$ cat config.mk
export PLATFORM = asap7
export DESIGN_NAME = address_ring_decoder
export DESIGN_NICKNAME = d
export VERILOG_FILES = /design/src/rtl/address_ring_decoder_pkg.sv /design/src/rtl/addr_onehot_decode.sv /design/src/rtl/address_ring_decoder.sv
export SDC_FILE = /design/constraint.sdc
export NUM_CORES = 1
export LEC_CHECK = 0
export ABC_AREA = 1
export BUFFER_PORTS_ARGS = -buffer_cell BUFx2_ASAP7_75t_R
export CAP_MARGIN = 15
export CORE_MARGIN = 1.5
export CORE_UTILIZATION = 43
export CORNER = BC
export CTS_CLUSTER_SIZE = 20
export DETAILED_ROUTE_END_ITERATION = 10
export PLACE_DENSITY = 0.65
export SKIP_LAST_GASP = 1
export SLEW_MARGIN = 10
export SYNTH_ARGS = -nofsm -noshare
export SYNTH_HDL_FRONTEND = slang
export SYNTH_HIERARCHICAL = 1
export SYNTH_MINIMUM_KEEP_SIZE = 0
export SYNTH_SLANG_ARGS = --single-unit
$ cat constraint.sdc
# times in ps, capacitances in fF
create_clock -name clk -period 250 [get_ports clk]
set_input_delay 50 -clock clk [delete_from_list [all_inputs] [get_ports clk]]
set_output_delay 50 -clock clk [all_outputs]
set_load 0.5 [all_outputs]
$ cat src/rtl/address_ring_decoder_pkg.sv
// Shared widths, reset constants and FSM encoding for the address ring decoder.
package address_ring_decoder_pkg;

  localparam int DATANUM = 15;
  localparam int ADDRESS = 4;

  localparam logic [DATANUM-1:0] RING_RESET   = 15'b100_0000_0000_0000;
  localparam logic [ADDRESS-1:0] ADDR_INVALID = 4'd15;
  localparam logic [ADDRESS-1:0] ADDR_LAST    = 4'(DATANUM - 1);

  typedef enum logic [1:0] {
    IDLE = 2'd0,
    RUN  = 2'd1,
    DONE = 2'd2
  } state_e;

endpackage

$ cat src/rtl/addr_onehot_decode.sv
// Binary address to one-hot ring select: address 0 is bit 14, address k is bit k-1.
// Purely combinational; address 15 yields an all-zero select.
module addr_onehot_decode
  import address_ring_decoder_pkg::*;
(
  input  logic [ADDRESS-1:0] addr_i,
  output logic [DATANUM-1:0] onehot_o
);

  always_comb begin
    onehot_o = '0;
    if (addr_i == '0) begin
      onehot_o[DATANUM-1] = 1'b1;
    end else if (addr_i != ADDR_INVALID) begin
      onehot_o[addr_i - 4'd1] = 1'b1;
    end
  end

endmodule

$ cat src/rtl/address_ring_decoder.sv
// Loads a binary address into a 15-bit one-hot ring and rotates it on Shift or for Len steps on Start.
// All outputs registered, one cycle after the sampling edge; Load > Start > Shift, no backpressure.
module address_ring_decoder
  import address_ring_decoder_pkg::*;
(
  input  logic               clk,
  input  logic               rstn,
  input  logic               Load,
  input  logic [ADDRESS-1:0] AddrIn,
  input  logic               Shift,
  input  logic               Start,
  input  logic [ADDRESS-1:0] Len,
  output logic [DATANUM-1:0] RingOut,
  output logic [ADDRESS-1:0] AddrOut,
  output logic               Valid,
  output logic               Busy,
  output logic               Done,
  output logic               Wrap,
  output logic               Error
);

  state_e             state_q;
  logic [ADDRESS-1:0] cnt_q;
  logic [DATANUM-1:0] ring_q;
  logic [ADDRESS-1:0] addr_q;
  logic               valid_q;
  logic               wrap_q;
  logic               error_q;

  logic [DATANUM-1:0] ring_dec;
  logic [DATANUM-1:0] ring_adv;
  logic [ADDRESS-1:0] addr_adv;

  addr_onehot_decode u_decode (
    .addr_i   (AddrIn),
    .onehot_o (ring_dec)
  );

  // One ring step: rotate left, binary index follows mod 15.
  always_comb begin
    ring_adv = {ring_q[DATANUM-2:0], ring_q[DATANUM-1]};
    addr_adv = (addr_q == ADDR_LAST) ? '0 : addr_q + 4'd1;
  end

  always_ff @(posedge clk) begin
    if (!rstn) begin
      state_q <= IDLE;
      cnt_q   <= '0;
      ring_q  <= RING_RESET;
      addr_q  <= '0;
      valid_q <= 1'b1;
      wrap_q  <= 1'b0;
      error_q <= 1'b0;
    end else begin
      wrap_q <= 1'b0;
      if (Load) begin
        // A load always aborts a run silently, even an invalid one.
        ring_q  <= ring_dec;
        addr_q  <= AddrIn;
        valid_q <= (AddrIn != ADDR_INVALID);
        if (AddrIn == ADDR_INVALID) begin
          error_q <= 1'b1;
        end
        state_q <= IDLE;
        cnt_q   <= '0;
      end else begin
        case (state_q)
          IDLE: begin
            if (Start && valid_q) begin
              if (Len != '0) begin
                state_q <= RUN;
                cnt_q   <= Len;
              end else begin
                state_q <= DONE;
              end
            end else if (Shift && valid_q) begin
              ring_q <= ring_adv;
              addr_q <= addr_adv;
              wrap_q <= (addr_q == ADDR_LAST);
            end
          end
          RUN: begin
            ring_q <= ring_adv;
            addr_q <= addr_adv;
            wrap_q <= (addr_q == ADDR_LAST);
            cnt_q  <= cnt_q - 4'd1;
            if (cnt_q == 4'd1) begin
              state_q <= DONE;
            end
          end
          DONE:    state_q <= IDLE;
          default: state_q <= IDLE;
        endcase
      end
    end
  end

  assign RingOut = ring_q;
  assign AddrOut = addr_q;
  assign Valid   = valid_q;
  assign Busy    = (state_q == RUN);
  assign Done    = (state_q == DONE);
  assign Wrap    = wrap_q;
  assign Error   = error_q;

endmodule

==> summary.md, run 1 <==
| Metric | Value |
|---|---|
| CP Class | flip-flop to primary output |
| Mapped Area | approximately 28 um2 |
| Top post-synthesis cells by area | DFFHQNx1 29%, NOR2x1 13%, NAND2x1 12%, AOI21x1 11%, AOI22x1 6.2% |
| Pre-antenna DRT Iters | 3 |
| Cells after Synth | between 200 and 250 |
| Num ports | 37 |
| Port Buffers | 36 |
| Core Area | about 63 um2 |
| Final setup vio count | 0 |
| Largest area contributor in the netlist | DFFHQNx1 |
| Setup Fix Bufs, Post-CTS | 0 |
| Seq. cell area | 8.16 um2 |
| CTS Buffer Depth | 2 |
| DIE AREA | between 100 and 150 um2 |
| Synth cell count leaders | 42 x NOR2x1, 38 x NAND2x1, 32 x INVx1 |
| RePlAce Congestion | between 0.5 and 0.6 |
| Die extent in x | around 11 um |
| Worst stage delay on the critical path | around 47 ps |
| Ys flop type | DFFHQNx1 |
| Reg2Reg Depth | 6 |
| CTS tree | built |
| Worst vdd rail ir drop | ~2.5 mV |
| Proportion of layout cells with a drive suffix above 1 | 0.272 |
| GRT Util Overall | 0.0516 |
| Initial drt markers | 50 |
| Pre-CTS setup slack | between 60 and 70 ps |
| Cell Rows | 29 |
| Yosys cell types | 25 |
| First-pass GRT wire length | around 840 um |
| DP HPWL | 408 um |
| Synth async-reset ratio | 0 |
| Max Cap Viol | 0 |
| Slew headroom | 0.768 |
| Diode count | 0 |
| Power Total | between 0.3 and 0.4 mW |
| Power per standard cell area | between 10000 and 15000 nW/um2 |
| Maximum number of pins on one net before global-route repair | 22 |
| Worst hold-check slack | between 30 and 40 ps |
| Sequential fraction of the synthesis area | 0.287 |
| Fin crit share | 0.848 |
| Critical-path top delay cell | DFFHQNx1 |
| Multi-input gate area | ~18 um2 |
| Final setup margin | between 30 and 40 ps |
| Clock Tree Root | BUFx2 |
| Vias in the first global route | between 1500 and 2000 |
| Starting density of the core | 0.448 |
| Final wirelength | between 500 and 600 um |
| Ys Warns | 33 |
| Clock network latency to the later pin of the worst-skew pair | roughly 38 ps |
| Post-cts resize count | 0 |
| Detail Route Antenna Nets | 0 |
| Synthesis-stage register bit count | 28 |
| RSZ-0062 raised after global routing | false |
| Fmax | 4.72 GHz |
| Final Hold Fails | 0 |
| R2r setup slk | 62 ps |
| Clock sinks | 28 |
| Critical-path cell list | INVx2 -> NAND2x2 -> INVx1 -> BUFx2 |
| Hold_buf cts | 0 |
| Drc violations | 0 |
| Hold Path Stages | 4 |
| Clk pin slew, worst setup/hold paths | between 30 and 40 ps |
| Run status | finished clean |
| Worst hold path class | input pin to flip-flop |
| Routed via count | ~1900 |
| Top-count cell post-synth | NOR2x1 |
| CP Data Arrival Time | about 160 ps |
| Critical Path End Type | primary output |
| Num CTS Buffers | 3 |
| Avg WL per Cell | 1.50 um |
| # fillers | approximately 380 |
| Average size of a mapped cell | about 0.12 um2 |
| Worst r2r src | state_q[0]$_SDFFE_PP0P_ |
| Worst setup SP type | flip-flop |
| Setup TNS | 0 ps |
| CP max FO | 9 |
| Total global routing overflow | 0 |
| Worst reg2reg endpoint | RingOut[7]$_SDFFE_PN0P_ |
| Final Max Tran Viols | 0 |
| CP Data Required Time | 200 ps |
| Slew @ Worst Pin | 74.2 ps |
| Synth top area share | 0.287 |
| Area Growth Syn to Fin | 15.2% |
| Number of H-tree levels | 1 |
| Syn nets | approximately 260 |
| Worst hold start | Len[1] |
| Lkg Pwr | 19.4 nW |
| Fin Clk Skew | ~3.5 ps |
| Die Ht | about 11 um |
| NumNets Final | between 200 and 300 |
| Vias per cell | around 5.7 |
| Shortest period the worst path allows | roughly 210 ps |
| Worst hold endpoint | cnt_q[1]$_SDFFE_PP0P_ |
## worst max path at each step
stage,from,cells past startpoint,slack [ps],to
finish,state_q[0]$_SDFFE_PP0P_,4,38,Busy
global route,state_q[0]$_SDFFE_PP0P_,4,31,Busy
CTS,state_q[0]$_SDFFE_PP0P_,4,37,Busy
detailed placement,state_q[0]$_SDFFE_PP0P_,6,66,RingOut[14]$_SDFFE_PN1P_
global placement,state_q[0]$_SDFFE_PP0P_,6,69,RingOut[14]$_SDFFE_PN1P_
floorplan,state_q[0]$_SDFFE_PP0P_,7,63,RingOut[14]$_SDFFE_PN1P_
## area by class of cell
type                            instances  share of cell area
Clock buffer                            3             0.00668
Sequential cell                        28               0.250
Multi-Input combinational cell        167               0.538
Tap cell                               58              0.0517
Inverter                               39              0.0575
Timing Repair Buffer                   42              0.0963
## placed cells by master, fill, tap and decap left out, drive strengths merged, types with 6 or more instances in the layout
cell    synthesis  layout
AND2            8       8
AO21            6       6
AOI21          28      28
AOI22          12      12
BUF             9      45
DFFHQN         28      28
INV            39      39
NAND2          45      45
NOR2           44      44
OAI21          11      11
## stage by stage
stage | area, um2 | std cells | util
floorplan | 28.4 | 243 | -
global placement | 32.5 | 334 | 0.512
detailed placement | 32.5 | 334 | 0.512
CTS | 32.7 | 337 | 0.516
global route | 32.7 | 337 | 0.516
finish | 32.7 | 337 | 0.516
## sequential cells by signal (all words and copies together) (netlist names)
name / flops
state_q: 2
RingOut: 15
Wrap: 1
AddrOut: 4
Valid: 1
cnt_q: 4
Error: 1
## logic make-up after synthesis
group,after synthesis,share of synthesized area
simple gates,103,0.344
flops,28,0.287
compound gates,61,0.259
xor+xnor,3,0.0169
buf+inv,48,0.0924
## power by group
group	switching [mW]	total [mW]	internal, mW	leakage (nW)
Clock	0.0501	0.0667	0.0166	0.130
Combinational	0.0621	0.0953	0.0332	14.8
Sequential	0.00538	0.181	0.176	4.53
Total	0.118	0.343	0.225	19.4
## worst max-delay path, delay by kind of cell (launching register included)
family                 cells  cell delay [ps]
buffers and inverters      3               54
DFF                        1               47
and+or+nand+nor            1               22
## routing by layer
metal / track usage / wire, um / up-vias
M7: 0 / 0 / -
M2: 0.123 / 231 / 1001
M1: - / - / 835
M6: 0 / 0 / 0
M4: 0.0156 / 26 / 26
M3: 0.0936 / 224 / 64
M5: 0.0191 / 24 / 0
(Power assumes the default switching activity.)
==> run 2, diff against run 1 <==
--- a/config.mk
+++ b/config.mk
@@ -5,7 +5,7 @@
 export SDC_FILE = /design/constraint.sdc
 export NUM_CORES = 1
 export LEC_CHECK = 0
-export ABC_AREA = 1
+export ABC_AREA = 0
 export BUFFER_PORTS_ARGS = -buffer_cell BUFx2_ASAP7_75t_R
 export CAP_MARGIN = 15
 export CORE_MARGIN = 1.5
@@ -13,7 +13,7 @@
 export CORNER = BC
 export CTS_CLUSTER_SIZE = 20
 export DETAILED_ROUTE_END_ITERATION = 10
-export PLACE_DENSITY = 0.65
+export PLACE_DENSITY = 0.68
 export SKIP_LAST_GASP = 1
 export SLEW_MARGIN = 10
 export SYNTH_ARGS = -nofsm -noshare
==> constraint.sdc (replaced) <==
# times in ps, capacitances in fF
create_clock -name clk -period 170 [get_ports clk]
set_input_delay 34 -clock clk [delete_from_list [all_inputs] [get_ports clk]]
set_output_delay 34 -clock clk [all_outputs]
set_load 0.5 [all_outputs]
==> summary.md, run 2 <==
| Metric | Value |
|---|---|
| Top-count cell post-synth | INVx1 |
| Slew @ Worst Pin | approximately 51 ps |
| Die Ht | approximately 11 um |
| Worst setup SP type | flip-flop |
| Port Buffers | 36 |
| Synthesis-stage register bit count | 28 |
| CP Class | flip-flop to primary output |
| Core Area | 59.6 um2 |
| Yosys cell types | 33 |
| DP HPWL | about 430 um |
| Number of H-tree levels | 1 |
| Syn nets | between 200 and 250 |
| Clock Tree Root | BUFx2 |
| Final wirelength | 588 um |
| Largest register FFs | 15 |
| Fin Clk Skew | roughly 4.2 ps |
| Failing checks | setup timing |
| CTS tree | built |
| Cell Rows | 28 |
| Finished layout cell area | ~32 um2 |
| First-pass GRT wire length | roughly 950 um |
| Max Cap Viol | 0 |
| Clk pin slew, worst setup/hold paths | approximately 34 ps |
| Detail Route Antenna Nets | 0 |
| Synth cell count leaders | 30 x INVx1, 28 x DFFHQNx1, 20 x AO21x1 |
| Top post-synthesis cells by area | DFFHQNx1 30%, AO21x1 6.5%, AO32x1 6.1%, OR3x1 5.5%, BUFx6f 4.9% |
| Power per standard cell area | 17500 nW/um2 |
| Finished Layout Cells | about 320 |
| Total global routing overflow | 0 |
| NumNets Final | ~280 |
| Average size of a mapped cell | 0.124 um2 |
| Fin crit share | 1.02 |
| Critical Path End Type | primary output |
| RePlAce Congestion | 0.512 |
| Hold_buf cts | 0 |
| Ys flop type | DFFHQNx1 |
| Lkg Pwr | 20.7 nW |
| Slew headroom | 0.839 |
| Vias in the first global route | a little under 2000 |
| Run status | complete, but fails checks |
| Die extent in x | 10.9 um |
| Final setup margin | -3.81 ps |
| Fmax | between 5 and 6 GHz |
| Cell count after placement | slightly above 300 |
| GRT Util Overall | 0.0597 |
| Avg WL per Cell | 1.85 um |
| Area Growth Syn to Fin | 18.5% |
| Leading cell type in the layout, fill and taps excluded | BUFx2 |
| Seq. cell area | just over 8 um2 |
| GRT Max-Usage Layer | M2 |
| Proportion of layout cells with a drive suffix above 1 | 0.458 |
| Final Max Tran Viols | 0 |
| Starting density of the core | 0.450 |
| Worst hold path class | input pin to flip-flop |
| DIE AREA | 119 um2 |
| Commonest cells after routing, fill and taps aside | 37 x BUFx2, 29 x INVx1, 26 x DFFHQNx1 |
| # fillers | around 340 |
| Routing usage on M4 | 0.0113 |
| CP Data Required Time | roughly 140 ps |
| Final Hold Fails | 0 |
| CP Data Arrival Time | 140 ps |
| Cells after Synth | 217 |
| RSZ-0062 raised after global routing | true |
| CTS Buffer Depth | 2 |
| Placed Instance Area | around 30 um2 |
| Maximum number of pins on one net before global-route repair | 21 |
| Num ports | 37 |
| Multi-input gate area | about 15 um2 |
| Worst vdd rail ir drop | between 3 and 4 mV |
| Drc violations | 0 |
| Clock sinks | 28 |
| Clock network latency to the later pin of the worst-skew pair | approximately 40 ps |
| Synth async-reset ratio | 0 |
| Mapped Area | between 20 and 30 um2 |
| Initial drt markers | 75 |
| Shortest period the worst path allows | approximately 170 ps |
| Largest area contributor in the netlist | DFFHQNx1 |
| Routed via count | approximately 2100 |
| Pre-antenna DRT Iters | 4 |
| M3 Resource Use GR | 0.103 |
| Vias per cell | approximately 6.7 |
| Diode count | 0 |
| M2 usage | 0.145 |
| CP max FO | 3 |
| Synth top area share | 0.304 |
| Ys Warns | 33 |
| Num CTS Buffers | 3 |
| Final setup vio count | 2 |
| Sequential fraction of the synthesis area | 0.304 |
run 2: cell count changes after synthesis, sizes merged, moves of 12 or more:
| cell | previous run | this run |
|---|---|---|
| AOI21 | 28 | 3 |
| AND4 | 2 | 15 |
| AOI22 | 12 | 0 |
| AO32 | 0 | 14 |
| AO21 | 6 | 20 |
| NOR2 | 44 | 8 |
| OR3 | 0 | 17 |
| AND3 | 0 | 12 |
| NAND2 | 45 | 2 |
run 2: per-stage QoR:
step | setup TNS, ps | total power, mW | util | setup slack (ps) | hold WS, ps
floorplan | 0 | 0.415 | - | 9.13 | 44.0
global placement | 0 | 0.443 | 0.509 | 9.59 | 45.0
detailed placement | 0 | 0.443 | 0.509 | 7.99 | 45.3
finish | -6.20 | 0.558 | 0.534 | -3.81 | 14.1
global route | -15.1 | 0.574 | 0.534 | -8.39 | 13.5
CTS | -4.38 | 0.559 | 0.533 | -2.87 | 13.4
run 2: cell type report:
type                    count  area share
clock buffers               4      0.0105
inverters                  37      0.0596
multi-input cells         135       0.471
flip-flops and latches     28       0.258
well taps                  56      0.0514
repair buffers             58       0.149
run 2: kinds of logic after synthesis:
| group | Yosys count | share of synthesized area |
|---|---|---|
| flip-flops | 28 | 0.304 |
| AND/OR/NAND/NOR | 77 | 0.280 |
| XOR/XNOR | 1 | 0.00598 |
| buffers and inverters | 54 | 0.141 |
| AO/OA/AOI/OAI | 57 | 0.268 |
run 2: path summary, 6_finish.rpt:
path                           start                     to  slack, ps  cells past startpoint
max          state_q[1]$_SDFFE_PP0P_                   Busy         -4                      4
min                             rstn     Error$_SDFFE_PN0P_         14                      2
max reg2reg  state_q[1]$_SDFFE_PP0P_  cnt_q[1]$_SDFFE_PP0P_          5                      5
min reg2reg       Error$_SDFFE_PN0P_     Error$_SDFFE_PN0P_         47                      2
run 2: critical path, cell delays in order (launching register included):
cell,delay [ps]
DFFHQNx2,53
BUFx6f,18
NAND2x2,11
INVx3,6
BUFx3,12
run 2: routing by layer:
layer	share of wire	wire, um
M5	0.061	36
M4	0.087	51
M2	0.42	247
M3	0.43	252
M6	0	0
M7	0	0
run 2: report_power, final:
| group | internal (mW) | leakage, nW | switching [mW] |
|---|---|---|---|
| Combinational | 0.0868 | 15.9 | 0.0806 |
| Clock | 0.0385 | 0.217 | 0.0775 |
| Sequential | 0.265 | 4.60 | 0.00919 |
run 2: timing repair:
item                                    4_1_cts  5_1_grt
setup buffers                                 8        2
pin swaps                                     2        1
endpoints found under the setup margin        2        2
resized for setup                            10        1
